===== src/rtl/pipe_pkg.sv =====
// Shared definitions for the N-channel pipeline with one arbitrated stage.
// Holds the shared-stage operation and channel-index sizing.
package pipe_pkg;

   localparam int OP_W = 64;

   // Callers truncate the result to their own width, so supported widths are 1..OP_W.
   function automatic logic [OP_W-1:0] shared_op(input logic [OP_W-1:0] d);
      return d + 1'b1;
   endfunction

   function automatic int ch_idx_w(input int n);
      return (n > 1) ? $clog2(n) : 1;
   endfunction

endpackage


===== src/rtl/rr_arbiter.sv =====
// Round-robin arbiter for the shared stage resource.
// The pointer names the highest-priority channel and moves past each winner.
module rr_arbiter
   import pipe_pkg::*;
#(
   parameter int NUM_CH = 2
) (
   input  logic              clk,
   input  logic              reset,
   input  logic [NUM_CH-1:0] req,
   output logic [NUM_CH-1:0] grant
);

   localparam int CH_IDX_W = ch_idx_w(NUM_CH);

   logic [CH_IDX_W-1:0] rr_ptr;
   logic [CH_IDX_W-1:0] gnt_idx;
   logic                any_gnt;

   always_comb begin
      int j;
      j       = 0;
      grant   = '0;
      gnt_idx = '0;
      any_gnt = 1'b0;
      for (int i = 0; i < NUM_CH; i++) begin
         j = int'(rr_ptr) + i;
         if (j >= NUM_CH) j = j - NUM_CH;
         if (!any_gnt && req[j]) begin
            grant[j] = 1'b1;
            gnt_idx  = CH_IDX_W'(j);
            any_gnt  = 1'b1;
         end
      end
   end

   always_ff @(posedge clk) begin
      if (reset) begin
         rr_ptr <= '0;
      end else if (any_gnt) begin
         rr_ptr <= (int'(gnt_idx) == NUM_CH - 1) ? '0 : gnt_idx + 1'b1;
      end
   end

endmodule


===== src/rtl/shared_stage_pipe_n.sv =====
// N-channel DEPTH-stage pipeline; one stage shares an increment unit
// between channels through a round-robin arbiter.
module shared_stage_pipe_n
   import pipe_pkg::*;
#(
   parameter int NUM_CH       = 2,
   parameter int WIDTH        = 32,
   parameter int DEPTH        = 4,
   parameter int SHARED_STAGE = 1
) (
   input  logic                    clk,
   input  logic                    reset,
   input  logic [NUM_CH*WIDTH-1:0] pipeline_inputs,
   input  logic [NUM_CH-1:0]       in_valid,
   input  logic [NUM_CH-1:0]       flush,
   input  logic [NUM_CH-1:0]       in_stall,
   output logic [NUM_CH*WIDTH-1:0] pipeline_outputs,
   output logic [NUM_CH-1:0]       out_valid,
   output logic [NUM_CH-1:0]       out_stall
);

   logic [NUM_CH-1:0] req;
   logic [NUM_CH-1:0] grant;
   logic [NUM_CH-1:0] stall;

   rr_arbiter #(
      .NUM_CH(NUM_CH)
   ) u_arb (
      .clk  (clk),
      .reset(reset),
      .req  (req),
      .grant(grant)
   );

   for (genvar c = 0; c < NUM_CH; c++) begin : g_ch
      logic [DEPTH-1:0] v_q;
      logic [WIDTH-1:0] d_q   [DEPTH];
      logic [WIDTH-1:0] d_nxt [DEPTH];
      logic             enter_v;

      if (SHARED_STAGE == 0) begin : g_enter_in
         assign enter_v = in_valid[c];
      end else begin : g_enter_q
         assign enter_v = v_q[SHARED_STAGE-1];
      end

      for (genvar k = 0; k < DEPTH; k++) begin : g_st
         logic [WIDTH-1:0] base;
         if (k == 0) begin : g_src_in
            assign base = pipeline_inputs[c*WIDTH +: WIDTH];
         end else begin : g_src_q
            assign base = d_q[k-1];
         end
         if (k == SHARED_STAGE) begin : g_op
            assign d_nxt[k] = WIDTH'(shared_op(OP_W'(base)));
         end else begin : g_pass
            assign d_nxt[k] = base;
         end
      end

      // A channel that loses arbitration freezes all of its stages.
      assign req[c]   = enter_v & ~in_stall[c] & ~flush[c];
      assign stall[c] = in_stall[c] | (req[c] & ~grant[c]);

      always_ff @(posedge clk) begin
         if (reset) begin
            v_q <= '0;
            for (int k = 0; k < DEPTH; k++) d_q[k] <= '0;
         end else if (flush[c]) begin
            v_q <= '0;
         end else if (!stall[c]) begin
            v_q <= {v_q[DEPTH-2:0], in_valid[c]};
            for (int k = 0; k < DEPTH; k++) d_q[k] <= d_nxt[k];
         end
      end

      assign pipeline_outputs[c*WIDTH +: WIDTH] = d_q[DEPTH-1];
      assign out_valid[c] = v_q[DEPTH-1];
      assign out_stall[c] = stall[c];
   end

endmodule


===== config.mk =====
export PLATFORM = ihp-sg13g2
export DESIGN_NAME = shared_stage_pipe_n
export DESIGN_NICKNAME = d
export VERILOG_FILES = /design/src/rtl/pipe_pkg.sv /design/src/rtl/rr_arbiter.sv /design/src/rtl/shared_stage_pipe_n.sv
export SDC_FILE = /design/constraint.sdc
export NUM_CORES = 1
export LEC_CHECK = 0
export BUFFER_PORTS_ARGS = -buffer_cell sg13g2_buf_2
export CAP_MARGIN = 25
export CORE_MARGIN = 20
export CORE_UTILIZATION = 58
export CTS_CLUSTER_DIAMETER = 150
export DETAILED_ROUTE_END_ITERATION = 10
export GPL_TIMING_DRIVEN = 0
export PLACE_DENSITY_LB_ADDON = 0.15
export SLEW_MARGIN = 10
export SYNTH_ARGS = -nofsm -noshare
export SYNTH_HDL_FRONTEND = slang
export SYNTH_SLANG_ARGS = --single-unit
export TNS_END_PERCENT = 10

===== constraint.sdc =====
create_clock -name clk -period 1.6 [get_ports clk]
set_input_delay 0.24 -clock clk [delete_from_list [all_inputs] [get_ports clk]]
set_output_delay 0.24 -clock clk [all_outputs]
set_load 0.1 [all_outputs]

# Word level (Yosys, flattened, before mapping)
# Memories as Yosys holds them, arrays and structs flattened.
# Cells that the tools add are included.
# Widths: inputs -> output; s select.
classes:
  add_sub_neg: 6
  order_cmp: 6
  n_mux: 37
  n_bitwise: 23
  n_reduce_logical: 6
ops:
  columns: ["op", "count"]
  rows:
  - ["$mux 32", 10]
  - ["$add 32x1->32 const B", 2]
  - ["$ge 32x1->1 const B", 2]
  - ["$lt 32x3->1 const B", 2]
  - ["$ge 32x3->1 const B", 1]
  - ["$sub 32x3->32 const B", 1]
  - ["$mux 1", 23]
  - ["$or 1x1->1", 10]
  - ["$and 1x1->1", 6]
  - ["$not 1->1", 6]
  - ["$mux 2", 2]
  - ["$reduce_or 2->1", 2]
  - ["$logic_and 1x1->1", 3]
  - ["$sub 1x2->3 const B", 1]
  - ["$add 1x1->2 const B", 1]
  - ["$demux 1 s1", 2]
  - ["$ge 1x2->1 const B", 1]
  - ["$or 2x2->2", 1]
  - ["$add 1x1->1 const B", 1]
  - ["$logic_not 1->1", 1]
word_totals:
  reg_bits: 9
  ramBits: 256
  in_bits: 72
  output_inout_bits: 68
  wordCells: 83
  n_memories: 2
mem_list:
  columns: ["memory", "words", "width", "rd", "rd_ports_with_merged_regs", "write_ports", "line_no", "source"]
  rows:
  - ["g_ch[0].d_q", 4, 32, 4, 0, 4, "shared_stage_pipe_n.sv:37", "logic [WIDTH-1:0] d_q [DEPTH];"]
  - ["g_ch[1].d_q", 4, 32, 4, 0, 4, "shared_stage_pipe_n.sv:37", null]

# Depth between registers and ports, before layout
# Gate-level depths: netlist (run 1).
logic_depth:
  word_depth: 18
  ltp_mapped: 9
  ltp_nobuf: 5

# By module
# A second synthesis (run 1) with hierarchy kept.
unflattened:
  hier_cells: 1398
  area_unflattened_um2: 23570.8
modules_own_cells:
  columns: ["mod", "n_inst", "cells_per_inst", "area_per_inst_um2", "seq_area_each_um2"]
  rows:
  - ["shared_stage_pipe_n", 1, 1390, 23452.9, 12933.0]
  - ["rr_arbiter", 1, 8, 117.9, 49.0]

# Least setup slack after synthesis (run 1)
# OpenSTA, ideal clock, no wires.
synth_timing:
  kind: "input-to-reg"
  startpoint: "input flush[0]"
  endpoint: "register g_ch[1].v_q[2]"
  setup_ps: 117
  arrival_time_ps: 1771
  required_time_ps: 1483
  setup_slack_ps: -288
  path_stages: 5
  n_path_buf: 0
  cell_sequence: "nor2_1 -> nand4_1 -> o21ai_1 -> mux2_1 -> and2_1"
synth_between:
  elab_chain_len: 12
  word_cells_on_any_way: 17
  cone_classes: "mux: 9; bitwise: 6; reduce/logical: 2"
synth_lines:
  columns: ["item", "line_no", "source"]
  rows:
  - ["start: declaration", "shared_stage_pipe_n.sv:15", "input logic [NUM_CH-1:0] flush,"]
  - ["$not 1->1 *", "shared_stage_pipe_n.sv:62", "assign req[c] = enter_v & ~in_stall[c] & ~flush[c];"]
  - ["$and 1x1->1 *", "shared_stage_pipe_n.sv:62", null]
  - ["$mux 1 (implied by the code) (3 in a row)", "rr_arbiter.sv:29", "if (!any_gnt && req[j]) begin"]
  - ["$mux 1", "rr_arbiter.sv:29", null]
  - ["$logic_not 1->1", "rr_arbiter.sv:29", null]
  - ["$logic_and 1x1->1", "rr_arbiter.sv:29", null]
  - ["$mux 2 *", "rr_arbiter.sv:29", null]
  - ["$not 1->1 *", "shared_stage_pipe_n.sv:63", "assign stall[c] = in_stall[c] | (req[c] & ~grant[c]);"]
  - ["$and 1x1->1 *", "shared_stage_pipe_n.sv:63", null]
  - ["$or 1x1->1 *", "shared_stage_pipe_n.sv:63", null]
  - ["net out_stall[1]", "shared_stage_pipe_n.sv:19", "output logic [NUM_CH-1:0] out_stall"]
  - ["end signal: assignment", "shared_stage_pipe_n.sv:72", "v_q <= {v_q[DEPTH-2:0], in_valid[c]};"]
  - ["end: declaration", "shared_stage_pipe_n.sv:36", "logic [DEPTH-1:0] v_q;"]
# Mark *: on every way through the listed nets, which the timed path passes. The rest lies on a longest branch. The select of a mux whose other input is x is not followed.
# A chain may end at the register's enable or synchronous reset.

==> results.sh, run 1 <==
export IMPL_status="finished, final reports clean"
export IMPL_synthCells=1317
export IMPL_crit_slowest_cell="dfrbpq_1"
export IMPL_dr_total_vias=10114
export IMPL_postRouteAntennaNets=0
export IMPL_slew_viol_final=0
export IMPL_synth_warnings=1
export IMPL_crit_required_ns=1.78
export IMPL_clk_latency_ns=0.31
export IMPL_cts_tree="done"
export IMPL_timing_hold_violations_final=0
export IMPL_ys_flop_type="dfrbpq_1"
export IMPL_final_cell_mix="401 x nand2_1, 265 x dfrbpq_1, 265 x tiehi"
export IMPL_synth_seq_cells=265
export IMPL_antenna_found_initial=0
export IMPL_dp_slack_ns=-0.273
export IMPL_leakage_nw=762
export IMPL_grt_pass1_wl_um=69800
export IMPL_setup_violations=0
export IMPL_core_area_um2=37700
export IMPL_skew_ns=0.00681
export IMPL_timing_fmax_mhz=662
export IMPL_crit_chain="buf_2 -> and4_1 -> buf_1 -> nand3_1 -> buf_1 -> buf_4 -> buf_1 -> nor4_1 -> xnor2_1 -> a21oi_1"
export IMPL_syn_avg_cell_area_um2=16.9
export IMPL_max_cap_viol_count=0
export IMPL_critPathMostFrequentCell="buf_1"
export IMPL_cts_path_max_buffers=3
export IMPL_first_iter_violations=504
export IMPL_grt_pass1_vias=10602
export IMPL_power_mw=16.2
export IMPL_grt_max_degree=9
export IMPL_grt_overflow=0
export IMPL_dpl_hpwl_um=35000
export IMPL_ir_drop_v=0.0119
export IMPL_final_cells=1857
export IMPL_worstMarginPinSlew_ns=0.365
export IMPL_io_pin_count=140
export IMPL_pwr_density_cell_nw_per_um2=575
export IMPL_globalRouteTotalUtil_pct=10.7
export IMPL_drv_fanout=0
export IMPL_die_y_um=236
export IMPL_final_common_cell="nand2_1"
export IMPL_min_period_over_period_pct=94.4
export IMPL_fill_cells=1668
export IMPL_arrival_ns=1.69
export IMPL_synth_top_area_share_pct=58.5
export IMPL_crit_fanout=8
export IMPL_cp_slowest_stage_delay_ns=0.18
export IMPL_hp_class="input pin to register"
export IMPL_die_area_um2=55500
export IMPL_nets=1923
export IMPL_ys_seq_area_share_pct=58.5
export IMPL_die_width_um=236
export IMPL_io_buffers=138
export IMPL_drt_pass1_iterations=5
export IMPL_nWellTaps=0
export IMPL_syn_area_um2=22200
export IMPL_cp_end_kind="register"
export IMPL_initial_utilization_pct=58.9
export IMPL_drive_above_1_share_pct=13.7
export IMPL_synth_cell_type_count=30
export IMPL_synth_area_leaders="dfrbpq_1 58%, nand2_1 13%, a21oi_1 9.7%"
export IMPL_crit_family="buffers and inverters"
export IMPL_routabilityCongestion=0.525
export IMPL_critical_path_buf_inv_count=5
export IMPL_max_slew_margin_rel_pct=85.5
export IMPL_drc=0
export IMPL_routed_wirelength_um=44800
export IMPL_yosysTopAreaCell="dfrbpq_1"
export IMPL_cts_sinks=265
export IMPL_hold_worst_slack_ns=0.103
export IMPL_startpoint_type="register"
export IMPL_dp_cells=1805
export IMPL_cts_clk_slew_worst_paths_ns=0.02
export IMPL_via_per_inst=5.45
export IMPL_setup_slack_ns=0.0892
export IMPL_n_antenna_cell=0
export IMPL_cts_root_buffer="buf_8"
export IMPL_row_count=51
export IMPL_area_growth_syn_to_layout_pct=26.6
export IMPL_h_tree_depth=3
export IMPL_crit_type="register to register"
export IMPL_rsz0062_at_grt="yes"
export IMPL_detail_route_wl_per_cell_um=24.1
export IMPL_numCtsBuffers=43
export IMPL_setup_tns_ns=0
export IMPL_final_min_clock_period_ns=1.51
==> synth_stat cells, types with 3 or more instances <==
cell and count:
nand2_1 401, dfrbpq_1 265, a21oi_1 238, buf_1 62
nor2_1 49, o21ai_1 47, buf_2 36, xnor2_1 32
nor3_1 31, xor2_1 25, nand3_1 23, nand4_1 23
inv_1 16, and2_1 14, buf_4 9, nor4_1 8
and4_1 7, mux2_1 6, and3_1 5, buf_8 5
a21o_1 3
==> logic make-up after synthesis <==
logic type | count (synthesis) | synth area share (%)
AND/OR/NAND/NOR | 569 | 20.2
flip-flops | 265 | 58.5
XOR/XNOR | 57 | 3.73
AO/OA/AOI/OAI | 290 | 11.9
other | 1 | 0.0327
multiplexers | 6 | 0.490
buffers and inverters | 129 | 5.08
==> flip-flops by register name, summed over array words and instances, names as in the netlist <==
register and count:
u_arb.rr_ptr 1, g_ch.v_q 8, g_ch.d_q 256
==> worst min-delay path, cell delays in order <==
cell,delay [ns]
buf_2,0.06
nand2_1,0.03
a21oi_1,0.05
==> worst paths after layout <==
check,start,end,slack [ns],cells past startpoint
max,g_ch[0].d_q[0][5],g_ch[0].d_q[1][23],0.09,10
min,pipeline_inputs[51],g_ch[1].d_q[0][19],0.10,3
max reg2reg,g_ch[0].d_q[0][5],g_ch[0].d_q[1][23],0.09,10
min reg2reg,g_ch[1].d_q[2][26],g_ch[1].d_q[3][26],0.29,2
==> metrics by stage <==
step,area (µm²),util [%]
floorplan,24100,-
global route,28100,74.6
finish,28100,74.6
CTS,28100,74.5
detailed placement,26000,69.0
global placement,25400,67.4
==> report_power, final <==
group / switching, mW / internal (mW)
logic: 0.484 / 0.246
registers: 0.102 / 9.24
clock network: 1.98 / 4.12
total: 2.56 / 13.6
==> repair_timing <==
action                     CTS  global route
pin swaps                    1             1
hold buffers                 0             0
setup buffers                0             1
setup endpoints to repair   13            96
gates resized for setup      2            12
==> metal layers <==
| metal | global-route usage (%) | vias up | wire, µm |
|---|---|---|---|
| Metal1 | - | 5404 | - |
| Metal2 | 25.1 | 4503 | 22000 |
| Metal3 | 18.5 | 205 | 21700 |
| Metal4 | 0.00792 | 2 | 1080 |
| Metal5 | 0 | - | 4 |
==> layout make-up <==
class	count	area, µm²	share of cell area, %
sequential	265	13000	46.2
multi-input combinational	922	8080	28.8
clock buffer	50	2070	7.37
tie	265	1920	6.84
timing repair buffer	225	1910	6.80
buffer	113	1040	3.70
inverter	16	87.1	0.310
clock inverter	1	5.44	0.0194
No activity file was read; power rests on OpenSTA's default activity.
==> run 2: changes to the inputs <==
--- a/config.mk
+++ b/config.mk
@@ -8,7 +8,7 @@
 export BUFFER_PORTS_ARGS = -buffer_cell sg13g2_buf_2
 export CAP_MARGIN = 25
 export CORE_MARGIN = 20
-export CORE_UTILIZATION = 58
+export CORE_UTILIZATION = 63
 export CTS_CLUSTER_DIAMETER = 150
 export DETAILED_ROUTE_END_ITERATION = 10
 export GPL_TIMING_DRIVEN = 0
==> constraint.sdc (replaced) <==
create_clock -name clk -period 1.9 [get_ports clk]
set_input_delay 0.285 -clock clk [delete_from_list [all_inputs] [get_ports clk]]
set_output_delay 0.285 -clock clk [all_outputs]
set_load 0.1 [all_outputs]
==> run 2 against run 1 <==
Compared with the run above: worst hold slack better by 0.046 ns; clock power is 16% lower; register-to-register slack better by 0.09 ns; total power decreased by 16%; clock skew is 0.0072 ns higher; clock-buffer cell count did not move.
==> results.sh, run 2 (synthesis gave the netlist of run 1 again) <==
export IMPL_final_min_clock_period_ns=1.72
export IMPL_crit_chain="and4_1 -> nand2b_1 -> buf_2 -> buf_4 -> buf_1 -> buf_2 -> buf_1 -> nand2_1 -> a21oi_1"
export IMPL_cts_root_buffer="buf_8"
export IMPL_startpoint_type="register"
export IMPL_timing_fmax_mhz=582
export IMPL_hp_class="input pin to register"
export IMPL_crit_family="buffers and inverters"
export IMPL_core_area_um2=34000
export IMPL_r2r_end="g_ch[0].d_q[2][29]"
export IMPL_detail_route_wl_per_cell_um=25.1
export IMPL_intPower_mw=11.5
export IMPL_post_route_cell_area_um2=28100
export IMPL_min_to="g_ch[1].d_q[0][6]"
export IMPL_routabilityCongestion=0.537
export IMPL_timing_hold_violations_final=0
export IMPL_crit_slowest_cell="dfrbpq_1"
export IMPL_leakage_nw=554
export IMPL_grt_max_degree=9
export IMPL_initial_utilization_pct=65.3
export IMPL_cts_tree="done"
export IMPL_netSwitchingFraction_pct=16.0
export IMPL_pwr_share_clk_pct=37.7
export IMPL_final_common_cell="nand2_1"
export IMPL_dr_total_vias=10328
export IMPL_postRouteAntennaNets=0
export IMPL_cts_setup_buffers=0
export IMPL_largest_register_ffs=256
export IMPL_grt_pass1_vias=10462
export IMPL_status="finished, final reports clean"
export IMPL_row_count=48
export IMPL_hold_depth=3
export IMPL_min_period_over_period_pct=90.4
export IMPL_arrival_ns=1.89
export IMPL_clk_latency_ns=0.31
export IMPL_max_cap_viol_count=0
export IMPL_pwr_density_cell_nw_per_um2=486
export IMPL_min_from="pipeline_inputs[38]"
export IMPL_ir_drop_v=0.0214
export IMPL_max_slew_margin_rel_pct=85.5
export IMPL_nWellTaps=0
export IMPL_via_per_inst=5.56
export IMPL_cp_end_kind="register"
export IMPL_grt_pass1_wl_um=71600
export IMPL_largest_register="g_ch.d_q"
export IMPL_cts_sinks=265
export IMPL_drv_fanout=0
export IMPL_cts_path_max_buffers=3
export IMPL_seq_power_share_pct=57.7
export IMPL_setup_violations=0
export IMPL_crit_type="register to register"
export IMPL_die_y_um=228
export IMPL_drc=0
export IMPL_switchingPower_mw=2.18
export IMPL_final_core_util_pct=82.6
export IMPL_reg2reg_depth=9
export IMPL_skew_ns=0.0140
export IMPL_crit_fanout=8
export IMPL_final_cell_mix="401 x nand2_1, 265 x dfrbpq_1, 265 x tiehi"
export IMPL_cp_slowest_stage_delay_ns=0.23
export IMPL_cts_clk_slew_worst_paths_ns=0.03
export IMPL_multi_input_area_um2=8080
export IMPL_routed_wirelength_um=46600
export IMPL_nets=1922
export IMPL_globalRouteTotalUtil_pct=11.9
export IMPL_worstMarginPinSlew_ns=0.363
export IMPL_rrSetupSlack_ns=0.18
export IMPL_grt_overflow=0
export IMPL_numCtsBuffers=43
export IMPL_register_area_um2=13000
export IMPL_r2r_start="g_ch[0].v_q[0]"
export IMPL_hold_worst_slack_ns=0.149
export IMPL_io_buffers=138
export IMPL_die_area_um2=51800
export IMPL_combPwrFrac_pct=4.6
export IMPL_die_width_um=228
export IMPL_dpl_hpwl_um=35500
export IMPL_io_pin_count=140
export IMPL_rsz0062_at_grt="no"
export IMPL_h_tree_depth=3
export IMPL_drt_pass1_iterations=4
export IMPL_ctsResizeCount=0
export IMPL_n_antenna_cell=0
export IMPL_fill_cells=1256
export IMPL_critical_path_buf_inv_count=5
export IMPL_drive_above_1_share_pct=13.0
export IMPL_place_area_um2=26000
export IMPL_crit_required_ns=2.07
export IMPL_hold_buffers=0
export IMPL_slew_viol_final=0
export IMPL_biggestRegsByFlops="g_ch.d_q (256), g_ch.v_q (8), u_arb.rr_ptr (1)"
export IMPL_first_iter_violations=513
export IMPL_area_growth_syn_to_layout_pct=26.5
export IMPL_antenna_found_initial=0
run 2: changes by cell type in the layout (fill, tap and decap cells not counted):
cell | before | now
buf_4 | 10 | 9
buf_2 | 186 | 174
buf_1 | 136 | 148
run 2: through the flow:
step / TNS [ns] / std cells / total power, mW / setup slack [ns]
3_5_place_dp: -0.0789 / 1805 / 8.52 / -0.0225
6_report: 0 / 1856 / 13.6 / 0.183
4_1_cts: 0 / 1856 / 13.6 / 0.211
2_1_floorplan: 0 / 1581 / 8.28 / 0.0391
5_1_grt: 0 / 1856 / 13.9 / 0.0902
3_3_place_gp: 0 / 1719 / 8.45 / 0.362
run 2: power by group through the flow:
| stage | logic, mW | registers (mW) | clock network, mW |
|---|---|---|---|
| after global routing | 0.689 | 7.88 | 5.35 |
| after floorplan | 0.357 | 7.92 | 0 |
| after CTS | 0.603 | 7.87 | 5.15 |
| after detailed placement | 0.592 | 7.92 | 0 |
| final | 0.622 | 7.87 | 5.14 |
| after global placement | 0.531 | 7.92 | 0 |
run 2: worst max-delay path by stage:
| stage | start | end | slack (ns) | cells past startpoint |
|---|---|---|---|---|
| finish | g_ch[0].v_q[0] | g_ch[0].d_q[2][29] | 0.18 | 9 |
| global route | g_ch[0].v_q[0] | g_ch[1].d_q[0][30] | 0.09 | 9 |
| CTS | g_ch[0].v_q[0] | g_ch[0].d_q[2][29] | 0.21 | 9 |
| detailed placement | flush[1] | g_ch[0].d_q[0][1] | -0.02 | 11 |
| global placement | flush[1] | g_ch[0].d_q[0][0] | 0.36 | 9 |
| floorplan | flush[0] | g_ch[1].v_q[2] | 0.04 | 5 |
run 2: worst min-delay path: stages:
cell and delay, ns:
buf_2 0.06, nand2_1 0.03, a21oi_1 0.05
run 2: layout make-up:
| class | instances | share of cell area [%] |
|---|---|---|
| Clock buffer | 50 | 7.38 |
| Multi-Input combinational cell | 922 | 28.8 |
| Timing Repair Buffer | 224 | 6.68 |
| Inverter | 16 | 0.310 |
| Clock inverter | 1 | 0.0194 |
| Tie cell | 265 | 6.85 |
| Buffer | 113 | 3.70 |
| Sequential cell | 265 | 46.3 |
run 2: routing by layer:
layer   vias to the layer above  wire (µm)  global-route usage [%]
Metal1                     5399          -                       -
Metal2                     4668      23700                    28.7
Metal3                      261      21600                    19.7
Metal4                        0       1320                   0.102
Metal5                        -          0                       0
==> run 3: changes to the inputs <==
--- a/config.mk
+++ b/config.mk
@@ -12,7 +12,7 @@
 export CTS_CLUSTER_DIAMETER = 150
 export DETAILED_ROUTE_END_ITERATION = 10
 export GPL_TIMING_DRIVEN = 0
-export PLACE_DENSITY_LB_ADDON = 0.15
+export PLACE_DENSITY = 0.88
 export SLEW_MARGIN = 10
 export SYNTH_ARGS = -nofsm -noshare
 export SYNTH_HDL_FRONTEND = slang
==> run 3 against run 2 <==
Compared with the run above: design area unchanged; non-clock buffer count did not move; fmax is 3.6% higher; combinational power about the same; register-to-register slack gained 0.06 ns; core utilization stayed put; critical path depth unchanged; largest cell class unchanged.
==> results.sh, run 3 (synthesis gave the netlist of run 1 again) <==
export IMPL_drt_pass1_iterations=5
export IMPL_cp_endpoint="g_ch[0].d_q[2][27]"
export IMPL_ir_drop_v=0.0121
export IMPL_row_count=48
export IMPL_routabilityCongestion=0.540
export IMPL_slew_viol_final=0
export IMPL_area_growth_syn_to_layout_pct=26.5
export IMPL_hp_class="input pin to register"
export IMPL_postRouteAntennaNets=0
export IMPL_io_buffers=138
export IMPL_via_per_inst=5.63
export IMPL_power_mw=13.6
export IMPL_rsz0062_at_grt="no"
export IMPL_startpoint="g_ch[1].v_q[0]"
export IMPL_multi_input_area_um2=8080
export IMPL_largest_register="g_ch.d_q"
export IMPL_min_period_over_period_pct=87.3
export IMPL_largest_register_ffs=256
export IMPL_status="finished, final reports clean"
export IMPL_nets=1922
export IMPL_rrSetupSlack_ns=0.24
export IMPL_setup_tns_ns=0
export IMPL_crit_slowest_cell="dfrbpq_1"
export IMPL_worstMarginPinSlew_ns=0.379
export IMPL_dpl_hpwl_um=35200
export IMPL_fill_cells=1258
export IMPL_routed_wirelength_um=46400
export IMPL_wl_metal3_um=21300
export IMPL_wirelength_metal2_um=23300
export IMPL_drc=0
export IMPL_setup_slack_ns=0.242
export IMPL_io_pin_count=140
export IMPL_initial_utilization_pct=65.3
export IMPL_die_width_um=228
export IMPL_r2r_end="g_ch[0].d_q[2][27]"
export IMPL_max_cap_viol_count=0
export IMPL_skew_ns=0.0121
export IMPL_biggestRegsByFlops="g_ch.d_q (256), g_ch.v_q (8), u_arb.rr_ptr (1)"
export IMPL_cts_tree="done"
export IMPL_timing_fmax_mhz=603
export IMPL_leakage_nw=556
export IMPL_pwr_density_cell_nw_per_um2=485
export IMPL_detail_route_wl_per_cell_um=25.0
export IMPL_grt_max_degree=9
export IMPL_register_area_um2=13000
export IMPL_setup_violations=0
export IMPL_numCtsBuffers=43
export IMPL_cts_clk_slew_worst_paths_ns=0.03
export IMPL_cts_sinks=265
export IMPL_drive_above_1_share_pct=13.0
export IMPL_nWellTaps=0
export IMPL_cp_end_kind="register"
export IMPL_final_cell_mix="401 x nand2_1, 265 x dfrbpq_1, 265 x tiehi"
export IMPL_cts_path_max_buffers=3
export IMPL_grt_overflow=0
export IMPL_grt_pass1_vias=10766
export IMPL_clk_latency_ns=0.31
export IMPL_die_y_um=228
export IMPL_r2r_start="g_ch[1].v_q[0]"
export IMPL_ctsResizeCount=0
export IMPL_core_area_um2=34000
export IMPL_first_iter_violations=607
export IMPL_cp_slowest_stage_delay_ns=0.22
export IMPL_crit_required_ns=2.07
export IMPL_grt_pass1_wl_um=72600
export IMPL_antenna_found_initial=0
export IMPL_final_common_cell="nand2_1"
export IMPL_startpoint_type="register"
export IMPL_hold_buffers=0
export IMPL_crit_fanout=8
export IMPL_crit_chain="and4_1 -> nand2b_1 -> buf_2 -> buf_4 -> buf_1 -> buf_2 -> buf_1 -> nand2_1 -> a21oi_1"
export IMPL_die_area_um2=51800
export IMPL_cts_root_buffer="buf_8"
export IMPL_dp_slack_ns=0.00102
export IMPL_reg2reg_depth=9
export IMPL_dr_total_vias=10446
export IMPL_cts_setup_buffers=0
export IMPL_n_antenna_cell=0
export IMPL_timing_hold_violations_final=0
export IMPL_top_layer_used="Metal5"
export IMPL_h_tree_depth=3
export IMPL_arrival_ns=1.82
export IMPL_crit_type="register to register"
export IMPL_globalRouteTotalUtil_pct=12.0
export IMPL_routed_wl_metal4_um=1850
export IMPL_max_slew_margin_rel_pct=84.9
export IMPL_drv_fanout=0
export IMPL_final_min_clock_period_ns=1.66
-- run 3: cell counts in the layout (fill, tap and decap cells not counted) --
No cell type changed its count.
-- run 3: how the worst min path moves through the flow --
| stage | startpoint | endpoint | cells past startpoint |
|---|---|---|---|
| 6_report | pipeline_inputs[4] | g_ch[0].d_q[0][4] | 3 |
| 5_1_grt | pipeline_inputs[48] | g_ch[1].d_q[0][16] | 3 |
| 4_1_cts | pipeline_inputs[4] | g_ch[0].d_q[0][4] | 3 |
| 3_5_place_dp | g_ch[1].v_q[1] | g_ch[1].v_q[1] | 2 |
| 3_3_place_gp | g_ch[1].d_q[2][5] | g_ch[1].d_q[3][5] | 2 |
| 2_1_floorplan | g_ch[1].v_q[1] | g_ch[1].v_q[1] | 2 |
-- run 3: cell type report --
cell class / count / share of cell area, %
Sequential cell: 265 / 46.3
Multi-Input combinational cell: 922 / 28.8
Clock buffer: 50 / 7.38
Tie cell: 265 / 6.85
Timing Repair Buffer: 224 / 6.68
Buffer: 113 / 3.70
Inverter: 16 / 0.310
Clock inverter: 1 / 0.0194
-- run 3: per-layer routing --
metal   GRT usage, %  up-vias
Metal5             0        -
Metal4         0.459        2
Metal3          19.4      283
Metal2          29.1     4746
Metal1             -     5415
-- run 3: where the power goes --
part / internal (mW) / total [mW] / switching [mW]
clock network: 3.47 / 5.13 / 1.66
registers: 7.78 / 7.87 / 0.0888
logic: 0.204 / 0.622 / 0.418
total: 11.5 / 13.6 / 2.16
-- run 3: stage by stage --
stage | util [%] | hold slack [ns] | instance area, µm² | instances
after floorplan | - | 0.265 | 24100 | 1581
after global placement | 74.7 | 0.278 | 25400 | 1719
after detailed placement | 76.5 | 0.282 | 26000 | 1805
after CTS | 82.6 | 0.128 | 28100 | 1856
after global routing | 82.6 | 0.118 | 28100 | 1856
final | 82.6 | 0.149 | 28100 | 1856
-- run 3: worst max-delay path: cells and delay by family (launching register included) --
family / cells / cell delay (ns)
AO/OA/AOI/OAI: 1 / 0.09
buffers and inverters: 5 / 0.78
flip-flops: 1 / 0.22
AND/OR/NAND/NOR: 3 / 0.42
